--- src/rtl/id_decode_pkg.sv ---
// Shared definitions for the ID stage: opcode/funct encodings, one-hot op
// indices and the decoder result payload.
package id_decode_pkg;

  localparam int unsigned INSTR_W = 32;
  localparam int unsigned FIELD_W = 6;
  localparam int unsigned NUM_OPS = 12;

  // Primary opcodes, instr[31:26]
  localparam logic [FIELD_W-1:0] OPC_RTYPE = 6'b000000;
  localparam logic [FIELD_W-1:0] OPC_ORI   = 6'b001101;
  localparam logic [FIELD_W-1:0] OPC_LW    = 6'b100011;
  localparam logic [FIELD_W-1:0] OPC_SW    = 6'b101011;
  localparam logic [FIELD_W-1:0] OPC_BEQ   = 6'b000100;
  localparam logic [FIELD_W-1:0] OPC_LUI   = 6'b001111;
  localparam logic [FIELD_W-1:0] OPC_JAL   = 6'b000011;

  // R-type function codes, instr[5:0]
  localparam logic [FIELD_W-1:0] FN_ADD  = 6'b100000;
  localparam logic [FIELD_W-1:0] FN_SUB  = 6'b100010;
  localparam logic [FIELD_W-1:0] FN_SLLV = 6'b000100;
  localparam logic [FIELD_W-1:0] FN_SLT  = 6'b101010;
  localparam logic [FIELD_W-1:0] FN_JR   = 6'b001000;

  // Bit positions inside the one-hot op vector
  localparam int unsigned OP_ADD  = 0;
  localparam int unsigned OP_SUB  = 1;
  localparam int unsigned OP_SLLV = 2;
  localparam int unsigned OP_SLT  = 3;
  localparam int unsigned OP_JR   = 4;
  localparam int unsigned OP_ORI  = 5;
  localparam int unsigned OP_LW   = 6;
  localparam int unsigned OP_SW   = 7;
  localparam int unsigned OP_BEQ  = 8;
  localparam int unsigned OP_LUI  = 9;
  localparam int unsigned OP_JAL  = 10;
  localparam int unsigned OP_NOP  = 11;

  // Decoder result: one-hot op plus illegal flag (op is zero when ill is set)
  typedef struct packed {
    logic [NUM_OPS-1:0] op;
    logic               ill;
  } dec_t;

  // One-hot vector with only bit idx set
  function automatic logic [NUM_OPS-1:0] op_bit(input int unsigned idx);
    return NUM_OPS'(1) << idx;
  endfunction

endpackage

--- src/rtl/id_op_decoder.sv ---
// Purely combinational MIPS op decoder.
// Ports:
//   instr  - instruction word
//   dec_c  - {one-hot op, illegal flag}
module id_op_decoder
  import id_decode_pkg::*;
(
  input  logic [INSTR_W-1:0] instr,
  output dec_t               dec_c
);

  logic [FIELD_W-1:0] opcode;
  logic [FIELD_W-1:0] funct;

  assign opcode = instr[31:26];
  assign funct  = instr[5:0];

  // All-zero word is NOP and must win over the R-type funct table (funct 0 is
  // otherwise illegal here).
  always_comb begin
    dec_c = '0;
    if (instr == '0) begin
      dec_c.op = op_bit(OP_NOP);
    end else begin
      unique case (opcode)
        OPC_RTYPE: begin
          unique case (funct)
            FN_ADD:  dec_c.op = op_bit(OP_ADD);
            FN_SUB:  dec_c.op = op_bit(OP_SUB);
            FN_SLLV: dec_c.op = op_bit(OP_SLLV);
            FN_SLT:  dec_c.op = op_bit(OP_SLT);
            FN_JR:   dec_c.op = op_bit(OP_JR);
            default: dec_c.ill = 1'b1;
          endcase
        end
        OPC_ORI: dec_c.op = op_bit(OP_ORI);
        OPC_LW:  dec_c.op = op_bit(OP_LW);
        OPC_SW:  dec_c.op = op_bit(OP_SW);
        OPC_BEQ: dec_c.op = op_bit(OP_BEQ);
        OPC_LUI: dec_c.op = op_bit(OP_LUI);
        OPC_JAL: dec_c.op = op_bit(OP_JAL);
        default: dec_c.ill = 1'b1;
      endcase
    end
  end

endmodule

--- src/rtl/id_decode_stage.sv ---
// Registered instruction-decode stage: decodes IF beats into a one-hot op,
// presents them to EX through an output register backed by a one-entry skid
// buffer, supports flush and counts completed output transfers.
// Ports:
//   clk, rst_n                      - clock, async active-low reset
//   in_valid/in_ready/in_instr/in_pc - IF-side handshake and beat
//   flush                           - kill all held beats
//   out_valid/out_ready             - EX-side handshake
//   out_op/out_ill/out_instr/out_pc - registered decoded beat
//   dec_cnt                         - completed output transfers (wraps)
module id_decode_stage
  import id_decode_pkg::*;
#(
  parameter int unsigned PC_W  = 32,
  parameter int unsigned OP_W  = 12,
  parameter int unsigned CNT_W = 16
) (
  input  logic               clk,
  input  logic               rst_n,
  input  logic               in_valid,
  output logic               in_ready,
  input  logic [INSTR_W-1:0] in_instr,
  input  logic [PC_W-1:0]    in_pc,
  input  logic               flush,
  output logic               out_valid,
  input  logic               out_ready,
  output logic [OP_W-1:0]    out_op,
  output logic               out_ill,
  output logic [INSTR_W-1:0] out_instr,
  output logic [PC_W-1:0]    out_pc,
  output logic [CNT_W-1:0]   dec_cnt
);

  dec_t in_dec_c;

  logic               skid_valid;
  logic [OP_W-1:0]    skid_op;
  logic               skid_ill;
  logic [INSTR_W-1:0] skid_instr;
  logic [PC_W-1:0]    skid_pc;

  logic in_xfer;
  logic out_xfer;
  logic load_out;

  id_op_decoder u_dec (
    .instr (in_instr),
    .dec_c (in_dec_c)
  );

  // Ready depends only on held state and flush, never on out_ready.
  assign in_ready = !skid_valid && !flush;
  assign in_xfer  = in_valid && in_ready;
  assign out_xfer = out_valid && out_ready;
  assign load_out = !out_valid || out_xfer;

  // Output register and skid buffer. When the skid holds a beat in_ready is
  // low, so a skid drain never coincides with a new input transfer and
  // ordering is preserved.
  always_ff @(posedge clk or negedge rst_n) begin
    if (!rst_n) begin
      out_valid  <= 1'b0;
      out_op     <= '0;
      out_ill    <= 1'b0;
      out_instr  <= '0;
      out_pc     <= '0;
      skid_valid <= 1'b0;
      skid_op    <= '0;
      skid_ill   <= 1'b0;
      skid_instr <= '0;
      skid_pc    <= '0;
    end else if (flush) begin
      out_valid  <= 1'b0;
      skid_valid <= 1'b0;
    end else if (load_out) begin
      if (skid_valid) begin
        out_valid  <= 1'b1;
        out_op     <= skid_op;
        out_ill    <= skid_ill;
        out_instr  <= skid_instr;
        out_pc     <= skid_pc;
        skid_valid <= 1'b0;
      end else if (in_xfer) begin
        out_valid  <= 1'b1;
        out_op     <= OP_W'(in_dec_c.op);
        out_ill    <= in_dec_c.ill;
        out_instr  <= in_instr;
        out_pc     <= in_pc;
      end else begin
        out_valid  <= 1'b0;
      end
    end else if (in_xfer) begin
      // Output held and stalled: park the new beat in the skid.
      skid_valid <= 1'b1;
      skid_op    <= OP_W'(in_dec_c.op);
      skid_ill   <= in_dec_c.ill;
      skid_instr <= in_instr;
      skid_pc    <= in_pc;
    end
  end

  // Transfer counter; a transfer in a flush cycle still counts.
  always_ff @(posedge clk or negedge rst_n) begin
    if (!rst_n) begin
      dec_cnt <= '0;
    end else if (out_xfer) begin
      dec_cnt <= dec_cnt + CNT_W'(1);
    end
  end

endmodule

--- config.mk ---
export PLATFORM = asap7
export DESIGN_NAME = id_decode_stage
export DESIGN_NICKNAME = d
export VERILOG_FILES = /design/src/rtl/id_decode_pkg.sv /design/src/rtl/id_op_decoder.sv /design/src/rtl/id_decode_stage.sv
export SDC_FILE = /design/constraint.sdc
export NUM_CORES = 1
export LEC_CHECK = 0
export ABC_AREA = 1
export ABC_CLOCK_PERIOD_IN_PS = 448
export BUFFER_PORTS_ARGS = -buffer_cell BUFx4_ASAP7_75t_R
export CAP_MARGIN = 5
export CORE_MARGIN = 0.75
export CORE_UTILIZATION = 48
export CORNER = WC
export DETAILED_ROUTE_END_ITERATION = 6
export GPL_ROUTABILITY_DRIVEN = 1
export PLACE_DENSITY_LB_ADDON = 0.15
export SYNTH_ARGS = -nofsm -noshare
export SYNTH_HDL_FRONTEND = slang
export SYNTH_HIERARCHICAL = 1
export SYNTH_MINIMUM_KEEP_SIZE = 0
export SYNTH_SLANG_ARGS = --single-unit
export TNS_END_PERCENT = 30
--- constraint.sdc ---
# times in ps, capacitances in fF
create_clock -name clk -period 448 [get_ports clk]
set_clock_uncertainty 5 [all_clocks]
set_input_delay 22.4 -clock clk [delete_from_list [all_inputs] [get_ports clk]]
set_output_delay 22.4 -clock clk [all_outputs]
set_load 2 [all_outputs]
--- asap7_excerpts/config.mk ---
# From asap7/config.mk (excerpt)
# The design's config.mk overrides what is set with ?=.
export DONT_USE_CELLS          = *x1p*_ASAP7* *xp*_ASAP7*
export DONT_USE_CELLS          += SDF* ICG*
export MIN_ROUTING_LAYER       ?= M2
export MIN_CLK_ROUTING_LAYER   ?= M4
export MAX_ROUTING_LAYER       ?= M7
--- asap7_excerpts/tech.lef ---
# From asap7/lef/asap7_tech_1x_201209.lef (excerpt)
LAYER M2
  TYPE ROUTING ;
  DIRECTION HORIZONTAL ;
  WIDTH 0.018 ;
  PITCH 0.045 0.036 ;
END M2
LAYER M3
  TYPE ROUTING ;
  DIRECTION VERTICAL ;
  PITCH 0.036 ;
  WIDTH 0.018 ;
END M3
LAYER M4
  TYPE ROUTING ;
  DIRECTION HORIZONTAL ;
  PITCH 0.048 ;
  WIDTH 0.024 ;
END M4
LAYER M5
  TYPE ROUTING ;
  DIRECTION VERTICAL ;
  PITCH 0.048 ;
  WIDTH 0.024 ;
END M5
LAYER M6
  TYPE ROUTING ;
  DIRECTION HORIZONTAL ;
  PITCH 0.064 ;
  WIDTH 0.032 ;
END M6
LAYER M7
  TYPE ROUTING ;
  DIRECTION VERTICAL ;
  PITCH 0.064 ;
  WIDTH 0.032 ;
  TYPE ROUTING ;
  DIRECTION VERTICAL ;
END M7
# From asap7/lef/asap7sc7p5t_28_R_1x_220121a.lef (excerpt)
SITE asap7sc7p5t
  CLASS CORE ;
  SIZE 0.054 BY 0.270 ;
END asap7sc7p5t
--- asap7_excerpts/setRC.tcl ---
# From asap7/setRC.tcl (excerpt)
# kohm/um and fF/um, for estimates until the routed wires are extracted.
set_layer_rc -layer M2 -resistance 4.62311E-02 -capacitance 1.84542E-01
set_layer_rc -layer M3 -resistance 3.63251E-02 -capacitance 1.53955E-01
set_layer_rc -layer M4 -resistance 2.03083E-02 -capacitance 1.89434E-01
set_layer_rc -layer M5 -resistance 1.93005E-02 -capacitance 1.71593E-01
set_layer_rc -layer M6 -resistance 1.18619E-02 -capacitance 1.76146E-01
set_layer_rc -layer M7 -resistance 1.25311E-02 -capacitance 1.47030E-01
set_wire_rc -signal -resistance 3.23151E-02 -capacitance 1.73323E-01
set_wire_rc -clock -resistance 5.13971E-02 -capacitance 1.44549E-01
--- asap7_excerpts/cells.lib ---
/* Parts of the Liberty data used for synthesis and timing (excerpt, values as in the source).
   Cells: for some kinds of gate, the type with the most total area after synthesis of run 1. It
   also covers part of the worst setup path after layout of run 1. Some of that path's arcs have
   their delay table, with only the index points near the path's slews and loads. The other tables
   are samples, cut to their first index points. Units and nominal conditions, the same in each
   file, are given once. Other cells, attributes and tables are omitted. */
/* asap7/lib/NLDM/asap7sc7p5t_AO_RVT_SS_nldm_211120.lib.gz */
library (asap7sc7p5t_AO_RVT_SS_nldm_211120) {
  delay_model : table_lookup;
  capacitive_load_unit (1,ff);
  leakage_power_unit : "1pW";
  time_unit : "1ps";
  voltage_unit : "1V";
  nom_temperature : 100;
  nom_voltage : 0.63;
  operating_conditions (PVT_0P63V_100C) {
    process : 1;
    temperature : 100;
    voltage : 0.63;
  }
  lu_table_template (delay_template_7x7_x1) {
    variable_1 : input_net_transition;
    variable_2 : total_output_net_capacitance;
  }
  cell (AO21x2_ASAP7_75t_R) {
    area : 0.10206;
    leakage_power () {
      value : 2239.41;
    }
    pin (Y) {
      direction : output;
      function : "(A1 * A2) + (B)";
      max_capacitance : 92.16;
      timing () {
        related_pin : "A2";
        timing_sense : positive_unate;
        timing_type : combinational;
        cell_fall (delay_template_7x7_x1) {
          index_1 ("10, 20");
          index_2 ("1.44, 2.88");
          values ( \
            "37.0867, 42.363", \
            "39.8211, 45.1128" \
          );
        }
      }
    }
    pin (A1) {
      direction : input;
      capacitance : 0.514953;
    }
    pin (A2) {
      direction : input;
      capacitance : 0.529686;
    }
    pin (B) {
      direction : input;
      capacitance : 0.530288;
    }
  }
}
/* asap7/lib/NLDM/asap7sc7p5t_INVBUF_RVT_SS_nldm_220122.lib.gz */
library (asap7sc7p5t_INVBUF_RVT_SS_nldm_211120) {
  lu_table_template (delay_template_7x7_x1) {
    variable_1 : input_net_transition;
    variable_2 : total_output_net_capacitance;
  }
  cell (BUFx6f_ASAP7_75t_R) {
    area : 0.1458;
    pin (Y) {
      direction : output;
      function : "A";
      max_capacitance : 184.32;
      timing () {
        related_pin : "A";
        timing_sense : positive_unate;
        timing_type : combinational;
        cell_rise (delay_template_7x7_x1) {
          index_1 ("40, 80, 160, 320");
          index_2 ("11.52, 23.04, 46.08, 92.16");
          values ( \
            "43.1712, 55.8653, 80.8319, 130.511", \
            "52.7456, 65.4894, 90.5078, 140.126", \
            "66.3618, 79.146, 104.113, 153.693", \
            "84.9622, 97.9026, 122.668, 172.183" \
          );
        }
      }
    }
    pin (A) {
      direction : input;
      capacitance : 1.11924;
    }
  }
}
/* asap7/lib/NLDM/asap7sc7p5t_SEQ_RVT_SS_nldm_220123.lib */
library (asap7sc7p5t_SEQ_RVT_SS_nldm_220123) {
  lu_table_template (delay_template_7x7) {
    variable_1 : input_net_transition;
    variable_2 : total_output_net_capacitance;
  }
  power_lut_template (passive_power_template_7x1) {
    variable_1 : input_transition_time;
  }
  cell (DFFASRHQNx1_ASAP7_75t_R) {
    area : 0.37908;
    leakage_power () {
      value : 4004.39;
    }
    pin (QN) {
      direction : output;
      function : "IQN";
      max_capacitance : 46.08;
      timing () {
        related_pin : "CLK";
        timing_sense : non_unate;
        timing_type : rising_edge;
        cell_rise (delay_template_7x7) {
          index_1 ("20, 40");
          index_2 ("1.44, 2.88, 5.76");
          values ( \
            "89.1247, 102.605, 124.919", \
            "96.0466, 109.524, 131.846" \
          );
        }
      }
    }
    pin (CLK) {
      direction : input;
      capacitance : 0.433982;
      internal_power () {
        when : "(!D * !RESETN * !SETN * !QN)";
        rise_power (passive_power_template_7x1) {
          index_1 ("5, 10");
          values ( \
            "0.212268, 0.210696" \
          );
        }
      }
    }
    pin (D) {
      direction : input;
      capacitance : 0.527811;
    }
    pin (RESETN) {
      direction : input;
      capacitance : 0.704025;
    }
    pin (SETN) {
      direction : input;
      capacitance : 1.02641;
    }
    ff (IQN,IQNN) {
      clear : "!SETN";
      clocked_on : "CLK";
      next_state : "!D";
      preset : "!RESETN";
    }
  }
}
/* asap7/lib/NLDM/asap7sc7p5t_SIMPLE_RVT_SS_nldm_211120.lib.gz */
library (asap7sc7p5t_SIMPLE_RVT_SS_nldm_211120) {
  lu_table_template (delay_template_7x7_x1) {
    variable_1 : input_net_transition;
    variable_2 : total_output_net_capacitance;
  }
  power_lut_template (power_template_7x7_x1) {
    variable_1 : input_transition_time;
    variable_2 : total_output_net_capacitance;
  }
  cell (NOR2x1_ASAP7_75t_R) {
    area : 0.08748;
    leakage_power () {
      value : 1352.53;
    }
    pin (Y) {
      direction : output;
      function : "(!A * !B)";
      max_capacitance : 46.08;
      timing () {
        related_pin : "A";
        timing_sense : negative_unate;
        timing_type : combinational;
        cell_fall (delay_template_7x7_x1) {
          index_1 ("80, 160, 320");
          index_2 ("0.72, 1.44");
          values ( \
            "32.5823, 38.8807", \
            "45.3184, 54.0087", \
            "63.9678, 75.7201" \
          );
        }
      }
      internal_power () {
        related_pin : "B";
        rise_power (power_template_7x7_x1) {
          index_1 ("5, 10, 20");
          index_2 ("0.72, 1.44, 2.88");
          values ( \
            "0.179063, 0.181669, 0.1831", \
            "0.174262, 0.177388, 0.180003", \
            "0.170389, 0.172932, 0.176836" \
          );
        }
      }
    }
    pin (A) {
      direction : input;
      capacitance : 0.940205;
    }
    pin (B) {
      direction : input;
      capacitance : 0.955654;
    }
  }
}
# Yosys cells after proc, flatten, opt, wreduce, memory -nomap -nowiden
# Index checks and enable logic that the tools add are counted.
# classes
addsub,1
eq_ne,11
muxes,21
n_bitwise,2
reduce_logical,16
# ops
cell,n
32-bit two-way mux,4
12-bit case mux with 7 select lines,1
12-bit two-way mux,3
32-bit zero test,1
6-bit == test (second input constant),5
5-bit case mux with 5 select lines,1
6-bit by 4-bit == test with 1-bit output (second input constant),3
16-bit by 1-bit adder with 16-bit output (second input constant),1
6-bit by 3-bit == test with 1-bit output (second input constant),2
1-bit two-way mux,11
6-bit by 2-bit == test with 1-bit output (second input constant),1
6-bit zero test,1
3-bit AND reduction,2
6-bit OR reduction,1
5-bit OR reduction,1
2-bit nonzero test,2
1-bit logical AND,3
1-bit zero test,3
3-bit nonzero test,1
1-bit NOT,2
1-bit case mux with 2 select lines,1
1-bit logical OR,1
# word_totals
reg_bits,172
input_bits,69
output_inout_bits,95
elab_cells,62

# Depth between registers and ports, before layout
# Gate-level depths: netlist of run 1.
# logic_depth
ltp_word,7
mapped_depth,9
mapped_depth_nobuf,8

# Cells and area by module
# The synthesis of run 1 kept the hierarchy.
# modules_own_cells
mod,n_inst,cells_each,area_per_inst_um2,seq_area_each_um2
id_decode_stage,1,855,127.648,65.202
id_op_decoder,1,82,7.873,0.000

# Least setup slack after synthesis of run 1
# OpenSTA, ideal clock, no wires.
# synth_timing
path_type,register -> register
start,register out_valid
end,register skid_op[0]
setup_ps,33.9
arrival_time_ps,326.5
required_ps,409.1
setup_slack_ps,82.6
path_stages_with_launch,7
n_path_buf,3
period_less_slack_ps,365.4
path_cell_list,DFFASRHQNx1 NOR2x1 AND3x2 BUFx12f BUFx12f BUFx12f AO21x2
# synth_via
elab_chain_cells,4
word_cells_on_any_way,5
classes_between,bitwise (1); reduce/logical (4)
# synth_lines
item,line_no,source
from (decl),id_decode_stage.sv:25,"output logic out_valid,"
from (signal assigned),id_decode_stage.sv:62,out_valid <= 1'b0;
from (signal assigned),id_decode_stage.sv:73,out_valid <= 1'b0;
from (signal assigned),id_decode_stage.sv:77,out_valid <= 1'b1;
1-bit zero test / 1-bit logical AND (equally long branches),"id_decode_stage.sv:55, id_decode_stage.sv:54",
1-bit logical OR (*),id_decode_stage.sv:55,assign load_out = !out_valid || out_xfer;
1-bit NOT (no source line) (*),-,
3-bit AND reduction (no source line) (*),-,
to (signal assigned),id_decode_stage.sv:95,skid_op <= OP_W'(in_dec_c.op);
to (decl),id_decode_stage.sv:37,logic [OP_W-1:0] skid_op;
# Mark *: on every way between the ends. The rest lies on a longest branch, timed or not.
# A chain may end at the register's enable or synchronous reset.

# Worst setup path in the final report of run 1
# layout_timing
start,register skid_valid
end,register out_instr[10]
# layout_via
elab_chain_cells,5
word_cells_on_any_way,6
classes_between,mux (1); reduce/logical (5)
# layout_lines
item,line_no,source
from (decl),id_decode_stage.sv:36,logic skid_valid;
from (signal assigned),id_decode_stage.sv:67,skid_valid <= 1'b0;
from (signal assigned),id_decode_stage.sv:74,skid_valid <= 1'b0;
from (signal assigned),id_decode_stage.sv:82,skid_valid <= 1'b0;
1-bit zero test,id_decode_stage.sv:52,assign in_ready = !skid_valid && !flush;
1-bit logical AND,id_decode_stage.sv:52,
1-bit logical AND,id_decode_stage.sv:53,assign in_xfer = in_valid && in_ready;
2-bit nonzero test (no source line),-,
3-bit AND reduction (no source line),-,
to (signal assigned),id_decode_stage.sv:80,out_instr <= skid_instr;
to (signal assigned),id_decode_stage.sv:87,out_instr <= in_instr;
to (decl),id_decode_stage.sv:29,"output logic [INSTR_W-1:0] out_instr,"
# Parallel ways exist; a longest one is shown, timed or not.

# The excerpt's cells in the synthesized netlist of run 1
# synth_cell_usage
lib_cell,n,area_um2
DFFASRHQNx1,172,65.202
NOR2x1,281,24.582
AO21x2,121,12.349
BUFx6f,14,2.041
other types (25),349,31.347
all cells,937,135.521

# Cell delays on the worst setup path of the routed design of run 1
# Loads are pin plus wire capacitance. Wire resistance can move a delay away from a plain table lookup.
# layout_launch
path_type,register -> register
launch_clk_at_ps,125.1
# layout_arcs
lib_cell,arc,edges,input_wire_delay_ps,input_slew_ps,output_load_fF,cell_delay_ps
DFFASRHQNx1,CLK -> QN,rise -> rise,0.0,25.3,3.68,110.5
BUFx5,A -> Y,rise -> rise,0.2,74.6,28.56,82.6
BUFx6f,A -> Y,rise -> rise,4.2,99.3,42.28,75.4
NOR2x1,A -> Y,rise -> fall,29.1,147.8,0.65,42.6
AO21x1,B -> Y,fall -> fall,0.1,41.1,0.75,40.0
AO21x2,A2 -> Y,fall -> fall,0.1,18.6,0.61,36.4
# layout_path_end
arrival_time_ps,546.0
required_ps,559.0
setup_slack_ps,13.0

==> summary.md, run 1 <==
| Metric | Value |
|---|---|
| Synth top area cells | DFFASRHQNx1 48%, NOR2x1 18%, AO21x2 9.1% |
| Routed vias | 9656 |
| Clk sinks | 172 |
| Synth warn | 33 |
| Most frequent cell after synthesis | NOR2x1 |
| Placer Congestion | 0.532 |
| Final WL | 2.58 mm |
| Final #Nets | 1537 |
| Max_slew headroom | 25.8% |
| CP Cell Sequence | BUFx5, BUFx6f, NOR2x1, AO21x1, AO21x2 |
| Initial core utilization | 48.2% |
| Pin count of the biggest net entering global routing | 67 |
| Netlist Area Pre-Place | 136 µm² |
| PortBufs | 163 |
| Sequential share of power | 40.8% |
| Die width | 18.3 µm |
| Startpoint types | register |
| Place WS | 29.2 ps |
| Final setup fails | 0 |
| Peak VDD IR | 2.95 mV |
| Leakage | 1.87 µW |
| CP Buf/Inv Count | 2 |
| TritonCTS clock tree | built |
| DR vias/cell | 6.02 |
| Top post-synthesis cells by count | 281 x NOR2x1, 172 x DFFASRHQNx1, 121 x AO21x2 |
| Largest area contributor in the netlist | DFFASRHQNx1 |
| Clock transition at the registers of the reported paths | 27 ps |
| WP data arrival | 546 ps |
| Clk pwr share | 27.4% |
| CTS max path bufs | 2 |
| MaxCap Viol Count | 0 |
| Clock root buffer | BUFx4 |
| Yosys reg bits | 172 |
| Slew @ Worst Pin | 237 ps |
| Crit path kind | register to register |
| CP endpoint kind | register |
| Final hold violation count | 0 |
| RSZ-0062 raised after global routing | false |
| CP max-delay cell | DFFASRHQNx1 |
| Net Sw Frac | 31.5% |
| Core footprint | 281 µm² |
| Die Span Y | 18.3 µm |
| Setup TNS | 0 ps |
| Top delay family on crit path | buffers and inverters |
| Status | finished clean |
| Primary FF master, synth | DFFASRHQNx1 |
| Psw | 358 µW |
| Antenna cell count | 0 |
| Async S/R FF share, synth | 100% |
| Worst-path fanout max | 49 |
| Share of cells above drive strength 1 | 39.5% |
| Row count | 62 |
| Io pins | 164 |
| Synthesis-to-layout area growth | 32.2% |
| Count of different cell masters after synthesis | 29 |
| Internal Pwr Total | 776 µW |
| Clock insertion delay at the later pin of the skew report | 129 ps |
| WP depth | 5 |
| DR pass1 iterations | 4 |
| GR Overflow Total | 0 |
| Largest stage delay, worst path | 110 ps |
| Detailed Route Iter0 Violations | 236 |
| Post-route setup slack | 13.0 ps |
| Yosys top cell area share | 48.1% |
| TritonCTS Buffers | 17 |
| Cells after Synth | 937 |
| Drc violations | 0 |
| Pwr Density | 6340 mW/mm² |
| HP Class | primary input to asynchronous set/reset pin |
| DIE AREA | 335 µm² |
| Pins Over Slew Limit | 0 |
| Final ANT Viol Nets | 0 |
| H-tree levels | 4 |
| R2R cell count | 5 |
| Post-DP HPWL | 1.70 mm |
| Gr usage total | 9.59% |
| Avg Synthesized Cell Area | 0.145 µm² |
| Worst Hold Margin | 6.48 ps |
| Combinational power share | 31.8% |
| WP data required | 559 ps |
| Register area share after synthesis | 48.1% |
| Fmax | 2.30 GHz |
| Min Tclk post-route | 435 ps |
| First-pass GRT wire length | 4.29 mm |
| Period utilisation layout | 97.1% |
| DR WL/cell | 1.61 µm |
| Vias in the first global route | 9270 |
[per-layer routing]
layer | wire (µm) | GRT usage, %
M2 | 1050 | 23.0
M3 | 1260 | 19.0
M4 | 209 | 2.78
M5 | 68 | 2.40
M6 | 0 | 0
M7 | 0 | 0
[metrics by stage]
step                cells  total power, µW  instance area (µm²)  utilization, %
global route         1605             1180                  179            63.7
floorplan            1108              682                  143               -
detailed placement   1364              776                  158            56.1
global placement     1364              773                  158            56.1
finish               1605             1140                  179            63.7
CTS                  1604             1140                  179            63.7
[sequential cells by signal (all words and copies together), names as in the netlist]
name        cells
skid_ill        1
skid_op        12
skid_valid      1
dec_cnt        16
out_instr      32
out_valid       1
out_ill         1
skid_instr     32
skid_pc        32
out_op         12
out_pc         32
[tightest hold or removal path: stages]
cell   delay [ps]
BUFx2          19
BUFx2          24
BUFx2          25
BUFx8          34
BUFx5          57
[power groups by stage]
stage | registers [µW] | clock network [µW] | logic, µW
floorplan | 461 | 0 | 220
finish | 464 | 311 | 362
CTS | 464 | 315 | 361
global route | 469 | 326 | 380
detailed placement | 469 | 0 | 307
global placement | 469 | 0 | 304
[layout make-up]
class	count	area (µm²)
fill	1542	102
timing repair buffer	392	34.3
sequential	172	65.2
tap	124	3.62
clock inverter	11	1.81
multi-input combinational	601	57.5
clock buffer	21	4.16
inverter	112	5.00
tie	172	7.52
[path summary, 6_finish.rpt]
check / startpoint / to / slack [ps]
setup / recovery: skid_valid / out_instr[10] / 13
hold reg to reg: dec_cnt[3] / dec_cnt[3] / 103
max in group asynchronous: rst_n / out_pc[25] / 345
min in group clk: out_ready / dec_cnt[6] / 10
setup reg to reg: skid_valid / out_instr[10] / 13
hold / removal: rst_n / skid_pc[18] / 6
[what timing repair did]
action,CTS,global route
setup buffers,0,1
endpoints found under the hold margin,210,0
hold buffers,208,0
setup endpoints to repair,0,22
[placed cells by master (no fill, tap or decap), drive strengths merged, types with 4 or more instances in the layout]
cell,Yosys,routed
BUF,51,413
NOR2,289,289
AO21,232,232
DFFASRHQN,172,172
TIEHI,1,172
INV,112,120
NAND2,31,31
XOR2,13,13
NAND3,10,10
AND2,7,7
NOR3,4,4
AOI21,4,4
[cells by family after synthesis]
family | Yosys count | synth area share, %
other | 1 | 0.0323
xor gates and xnor gates | 13 | 1.54
DFF | 172 | 48.1
buffers and inverters | 163 | 9.44
AOI/OAI and AO/OA | 241 | 17.1
and+or+nand+nor | 347 | 23.8
(Power assumes the default switching activity.)
==> inputs of run 2 (changes only) <==
- CTS_BUF_LIST: not set -> BUFx8_ASAP7_75t_R
- CTS_CLUSTER_SIZE: not set -> 40
==> run 2 against run 1 <==
- sequential share of layout area grew 1.3 points
- routed wire length shrank 3.3%
- core utilization shrank 2.2 points
- cell count shrank 4.7%
- clock power shrank 15%
- sequential power is essentially flat
- worst setup slack gained 6.7 ps
- die area is the same
- critical path type unchanged
- highest routed layer unchanged
==> summary.md, run 2 (synthesis results as in run 1) <==
| Metric | Value |
|---|---|
| Peak VDD IR | 2.20 mV (-25%) |
| TritonCTS Buffers | 17 (unchanged) |
| HP Class | primary input to register |
| Inst Count DP | 1364 (unchanged) |
| Vias in the first global route | 8846 (-4.6%) |
| GR Overflow Total | 0 (unchanged) |
| Clock root buffer | BUFx8 |
| CP endpoint kind | register |
| Core footprint | 281 µm² (unchanged) |
| Post-DP Area | 158 µm² (unchanged) |
| TritonCTS clock tree | built |
| Routed vias | 9334 (-3.3%) |
| Die Span Y | 18.3 µm (unchanged) |
| Final WL | 2.50 mm (-3.3%) |
| Initial core utilization | 48.2% (unchanged) |
| Pwr Density | 6060 mW/mm² (-4.4%) |
| Final hold violation count | 0 (unchanged) |
| Die width | 18.3 µm (unchanged) |
| Fmax | 2.33 GHz (+1.6%) |
| Antenna cell count | 0 (unchanged) |
| Clock insertion delay at the later pin of the skew report | 95 ps (-34 ps) |
| Slew @ Worst Pin | 239 ps (+1.26 ps) |
| Synthesis-to-layout area growth | 27.5% |
| CTS hold repair buffers | 130 (-38%) |
| First-pass GRT wire length | 4.16 mm (-3.0%) |
| Startpoint types | register |
| DR vias/cell | 6.10 (+1.4%) |
| Clock transition at the registers of the reported paths | 27 ps (about the same) |
| Placer Congestion | 0.532 (unchanged) |
| Status | finished clean |
| Pin count of the biggest net entering global routing | 67 (unchanged) |
| Fin cells | 1530 (-4.7%) |
| Crit path kind | register to register |
| R2R cell count | 5 (unchanged) |
| MaxCap Viol Count | 0 (unchanged) |
| Final ANT Viol Nets | 0 (unchanged) |
| Worst-path fanout max | 39 (-20%) |
| Setup TNS | 0 ps (unchanged) |
| Commonest cells after routing, fill and taps aside | 281 x NOR2x1, 172 x DFFASRHQNx1, 172 x TIEHIx1, 162 x BUFx4, 136 x BUFx2 |
| Leakage | 1.77 µW (-5.3%) |
| Clk sinks | 172 (unchanged) |
| Share of cells above drive strength 1 | 36.3% (-3.2 points) |
| Row count | 62 (unchanged) |
| PortBufs | 163 (unchanged) |
| Most common cell after layout, fill and taps aside | NOR2x1 |
| Drc violations | 0 (unchanged) |
| Final setup fails | 0 (unchanged) |
| DR pass1 iterations | 4 (unchanged) |
| Max_slew headroom | 25.5% (-0.39 points) |
| Pins Over Slew Limit | 0 (unchanged) |
| Period utilisation layout | 95.6% (-1.5 points) |
| WP data arrival | 508 ps (-38 ps) |
| Final #Nets | 1462 (-4.9%) |
| Detailed Route Iter0 Violations | 205 (-13%) |
| CTS max path bufs | 2 (unchanged) |
| Io pins | 164 (unchanged) |
| RSZ-0062 raised after global routing | false |
| DIE AREA | 335 µm² (unchanged) |
| H-tree levels | 4 (unchanged) |
| Final instance area | 173 µm² (-3.5%) |
| Filler cells | 1522 (-1.3%) |
| WP data required | 527 ps (-32 ps) |
| Post-DP HPWL | 1.70 mm (unchanged) |
| DR WL/cell | 1.63 µm (+1.5%) |
| Min Tclk post-route | 428 ps (-6.69 ps) |
| Gr usage total | 9.28% (-0.31 points) |
| Internal reg-to-reg setup slack | 20 ps (+7 ps) |
| Setup bufs post-CTS | 0 (unchanged) |
| Hold depth | 3 |
run 2: where the power goes:
| group | internal, µW | leakage (µW) | switching [µW] | total [µW] |
|---|---|---|---|---|
| Clock | 121 | 0.0818 | 141 | 263 |
| Combinational | 186 | 1.29 | 135 | 322 |
| Sequential | 396 | 0.395 | 66.5 | 463 |
| Total | 703 | 1.77 | 343 | 1050 |
run 2: critical path: stages (launching register included):
cell and delay [ps]:
DFFASRHQNx1 111, BUFx5 82, BUFx5 91, NOR2x1 38, AO21x1 39, AO21x1 32
run 2: layout make-up:
| type | count | area [µm²] | share of cell area (%) |
|---|---|---|---|
| flip-flops and latches | 172 | 65.2 | 37.7 |
| multi-input cells | 601 | 57.5 | 33.3 |
| repair buffers | 317 | 28.8 | 16.7 |
| clock buffers | 18 | 3.15 | 1.82 |
| inverters | 112 | 5.00 | 2.89 |
| clock inverters | 14 | 1.98 | 1.15 |
| tie cells | 172 | 7.52 | 4.35 |
| well taps | 124 | 3.62 | 2.09 |
run 2: worst paths after layout:
| check | startpoint | end |
|---|---|---|
| hold / removal | in_instr[26] | skid_instr[26] |
| hold reg to reg | dec_cnt[3] | dec_cnt[3] |
| min in group asynchronous | rst_n | out_instr[14] |
| setup / recovery | skid_valid | out_instr[20] |
| max in group asynchronous | rst_n | out_instr[9] |
| setup reg to reg | skid_valid | out_instr[20] |
run 2: layer usage:
metal	up-vias	GRT usage, %	wire length, µm
M1	3659	-	-
M2	5119	22.7	1050
M3	455	18.0	1190
M4	101	2.81	199
M5	0	2.22	62
M6	0	0	0
M7	-	0	0
run 2: metrics by stage:
step           utilization [%]  setup slack (ps)  hold WS [ps]  total power (µW)
2_1_floorplan                -              82.6         -10.8               682
3_3_place_gp              56.1              35.6          47.2               773
3_5_place_dp              56.1              29.2          48.1               776
4_1_cts                   61.4              23.4        0.0303              1050
5_1_grt                   61.5              4.49          1.85              1080
6_report                  61.5              19.7          4.76              1050
==> inputs of run 3 (changes only) <==
- CORE_ASPECT_RATIO: not set -> 0.9
==> run 3 against run 2 <==
- clock power grew 3%
- first-iteration DRC count shrank 13%
- combinational power is essentially flat
- hold slack lost 0.15 ps
- total power grew 0.84%
- non-clock buffer count grew 1
- cell area grew 0.13%
- flip-flop and latch count is the same
==> summary.md, run 3 (synthesis results as in run 1) <==
| Metric | Value |
|---|---|
| DIE AREA | 335 µm² (about the same) |
| Drc violations | 0 (unchanged) |
| Synthesis-to-layout area growth | 27.7% |
| Internal reg-to-reg setup slack | 11 ps (-9 ps) |
| DR pass1 iterations | 4 (unchanged) |
| Detailed Route Iter0 Violations | 179 (-13%) |
| Most common cell after layout, fill and taps aside | NOR2x1 |
| Core footprint | 277 µm² (-1.6%) |
| Antenna cell count | 0 (unchanged) |
| GR Overflow Total | 0 (unchanged) |
| Max_slew headroom | 9.32% (-16 points) |
| DR WL/cell | 1.63 µm (-0.22%) |
| Die width | 19.2 µm (+5.0%) |
| CP endpoint kind | register |
| H-tree levels | 4 (unchanged) |
| Period utilisation layout | 97.6% (+2.0 points) |
| First-pass GRT wire length | 4.12 mm (-0.96%) |
| Clock insertion delay at the later pin of the skew report | 93 ps (about the same) |
| Clock transition at the registers of the reported paths | 29 ps (about the same) |
| RSZ-0062 raised after global routing | false |
| PortBufs | 163 (unchanged) |
| TritonCTS clock tree | built |
| Clk pwr share | 25.6% (+0.5 points) |
| WP data arrival | 516 ps (+8 ps) |
| MaxCap Viol Count | 0 (unchanged) |
| Startpoint types | register |
| FF-to-FF Start | skid_valid |
| Reg-to-reg endpoint | out_pc[30] |
| Min Tclk post-route | 437 ps (+8.88 ps) |
| Critical Path Start | skid_valid |
| TritonCTS Buffers | 17 (unchanged) |
| HP Class | primary input to register |
| Peak VDD IR | 2.29 mV (+4.0%) |
| Final WL | 2.48 mm (-0.68%) |
| Routed vias | 9284 (-0.54%) |
| Clk sinks | 172 (unchanged) |
| Placer Congestion | 0.536 (+0.83%) |
| Crit path kind | register to register |
| Pwr Density | 6110 mW/mm² (+0.71%) |
| Worst-path fanout max | 98 (+150%) |
| Io pins | 164 (unchanged) |
| Setup TNS | 0 ps (unchanged) |
| Clock root buffer | BUFx8 |
| Vias in the first global route | 8890 (+0.50%) |
| Die Span Y | 17.4 µm (-4.7%) |
| CP endpoint | out_pc[30] |
| Slew @ Worst Pin | 290 ps (+51.6 ps) |
| CTS max path bufs | 2 (unchanged) |
| Combinational power share | 30.7% (about the same) |
| Status | finished clean |
| Total power | 1060 µW (+0.84%) |
| Pin count of the biggest net entering global routing | 99 (+48%) |
| Sequential share of power | 43.7% (-0.5 points) |
| Gr usage total | 9.24% (-0.034 points) |
| Pins Over Slew Limit | 0 (unchanged) |
| Psw | 345 µW (+0.60%) |
| Final #Nets | 1463 (+0.068%) |
| Final hold violation count | 0 (unchanged) |
| Commonest cells after routing, fill and taps aside | 281 x NOR2x1, 172 x DFFASRHQNx1, 172 x TIEHIx1, 162 x BUFx4, 135 x BUFx2 |
| Leakage | 1.77 µW (+0.38%) |
| Net Sw Frac | 32.6% (-0.080 points) |
| DR vias/cell | 6.10 (about the same) |
| Final ANT Viol Nets | 0 (unchanged) |
| R2R cell count | 4 (-1) |
| Post-DP HPWL | 1.66 mm (-2.6%) |
| Fmax | 2.29 GHz (-2.0%) |
| Row count | 58 (-6.5%) |
| Share of cells above drive strength 1 | 36.2% (about the same) |
| Final setup fails | 0 (unchanged) |
| Initial core utilization | 49.0% (+0.80 points) |
| Internal Pwr Total | 710 µW (+0.96%) |
| WP data required | 527 ps (about the same) |
-- run 3: changes by cell type in the layout (fill, tap and decap cells not counted), sizes merged --
cell,before,now
INV,123,121
CKINVDC,3,4
BUF,335,337
-- run 3: how the worst min path moves through the flow --
stage                 start        endpoint  slack [ps]  cells past startpoint
2_1_floorplan         rst_n      dec_cnt[0]         -11                      0
3_3_place_gp          rst_n   out_instr[22]          52                      1
3_5_place_dp          rst_n   out_instr[23]          54                      1
4_1_cts           in_pc[18]     skid_pc[18]         0.3                      3
5_1_grt        in_instr[29]  skid_instr[29]           1                      3
6_report       in_instr[29]  skid_instr[29]           5                      3
-- run 3: critical path: stages, from the launching register on --
cell         delay, ps
DFFASRHQNx1        120
BUFx6f             103
NOR2x1              59
AO21x1              43
AO21x2              38
-- run 3: layout make-up --
| cell class | instances | area, µm² |
|---|---|---|
| fillers | 1555 | 103 |
| flip-flops and latches | 172 | 65.2 |
| multi-input cells | 601 | 57.5 |
| repair buffers | 318 | 29.0 |
| tie cells | 172 | 7.52 |
| inverters | 112 | 5.00 |
| well taps | 116 | 3.38 |
| clock buffers | 19 | 3.32 |
| clock inverters | 13 | 2.14 |
-- run 3: stage by stage --
stage / hold slack (ps) / std cells / utilization (%) / setup WS (ps) / instance area, µm²
after floorplan: -10.8 / 1108 / - / 82.6 / 143
after global placement: 52.3 / 1358 / 57.1 / 49.4 / 158
after detailed placement: 54.2 / 1358 / 57.1 / 44.2 / 158
after CTS: 0.251 / 1518 / 62.4 / 41.1 / 173
after global routing: 1.00 / 1523 / 62.6 / 25.0 / 173
final: 4.61 / 1523 / 62.6 / 10.8 / 173
-- run 3: metal layers --
metal | up-vias | wire (µm) | GRT usage (%)
M7 | - | 0 | 0
M6 | 0 | 0 | 0
M5 | 0 | 64 | 2.19
M4 | 89 | 207 | 2.52
M3 | 462 | 1190 | 18.0
M2 | 5072 | 1020 | 22.8
M1 | 3661 | - | -
-- run 3: power groups by stage --
stage	clock [µW]	sequential [µW]	combinational (µW)
2_1_floorplan	0	461	220
3_3_place_gp	0	468	306
3_5_place_dp	0	468	309
4_1_cts	274	462	325
5_1_grt	284	468	343
6_report	270	462	324
-- run 3: repair_timing --
action / in CTS / in global routing
hold endpoints to repair: 201 / 5
setup buffers: 0 / 0
hold buffers: 128 / 5
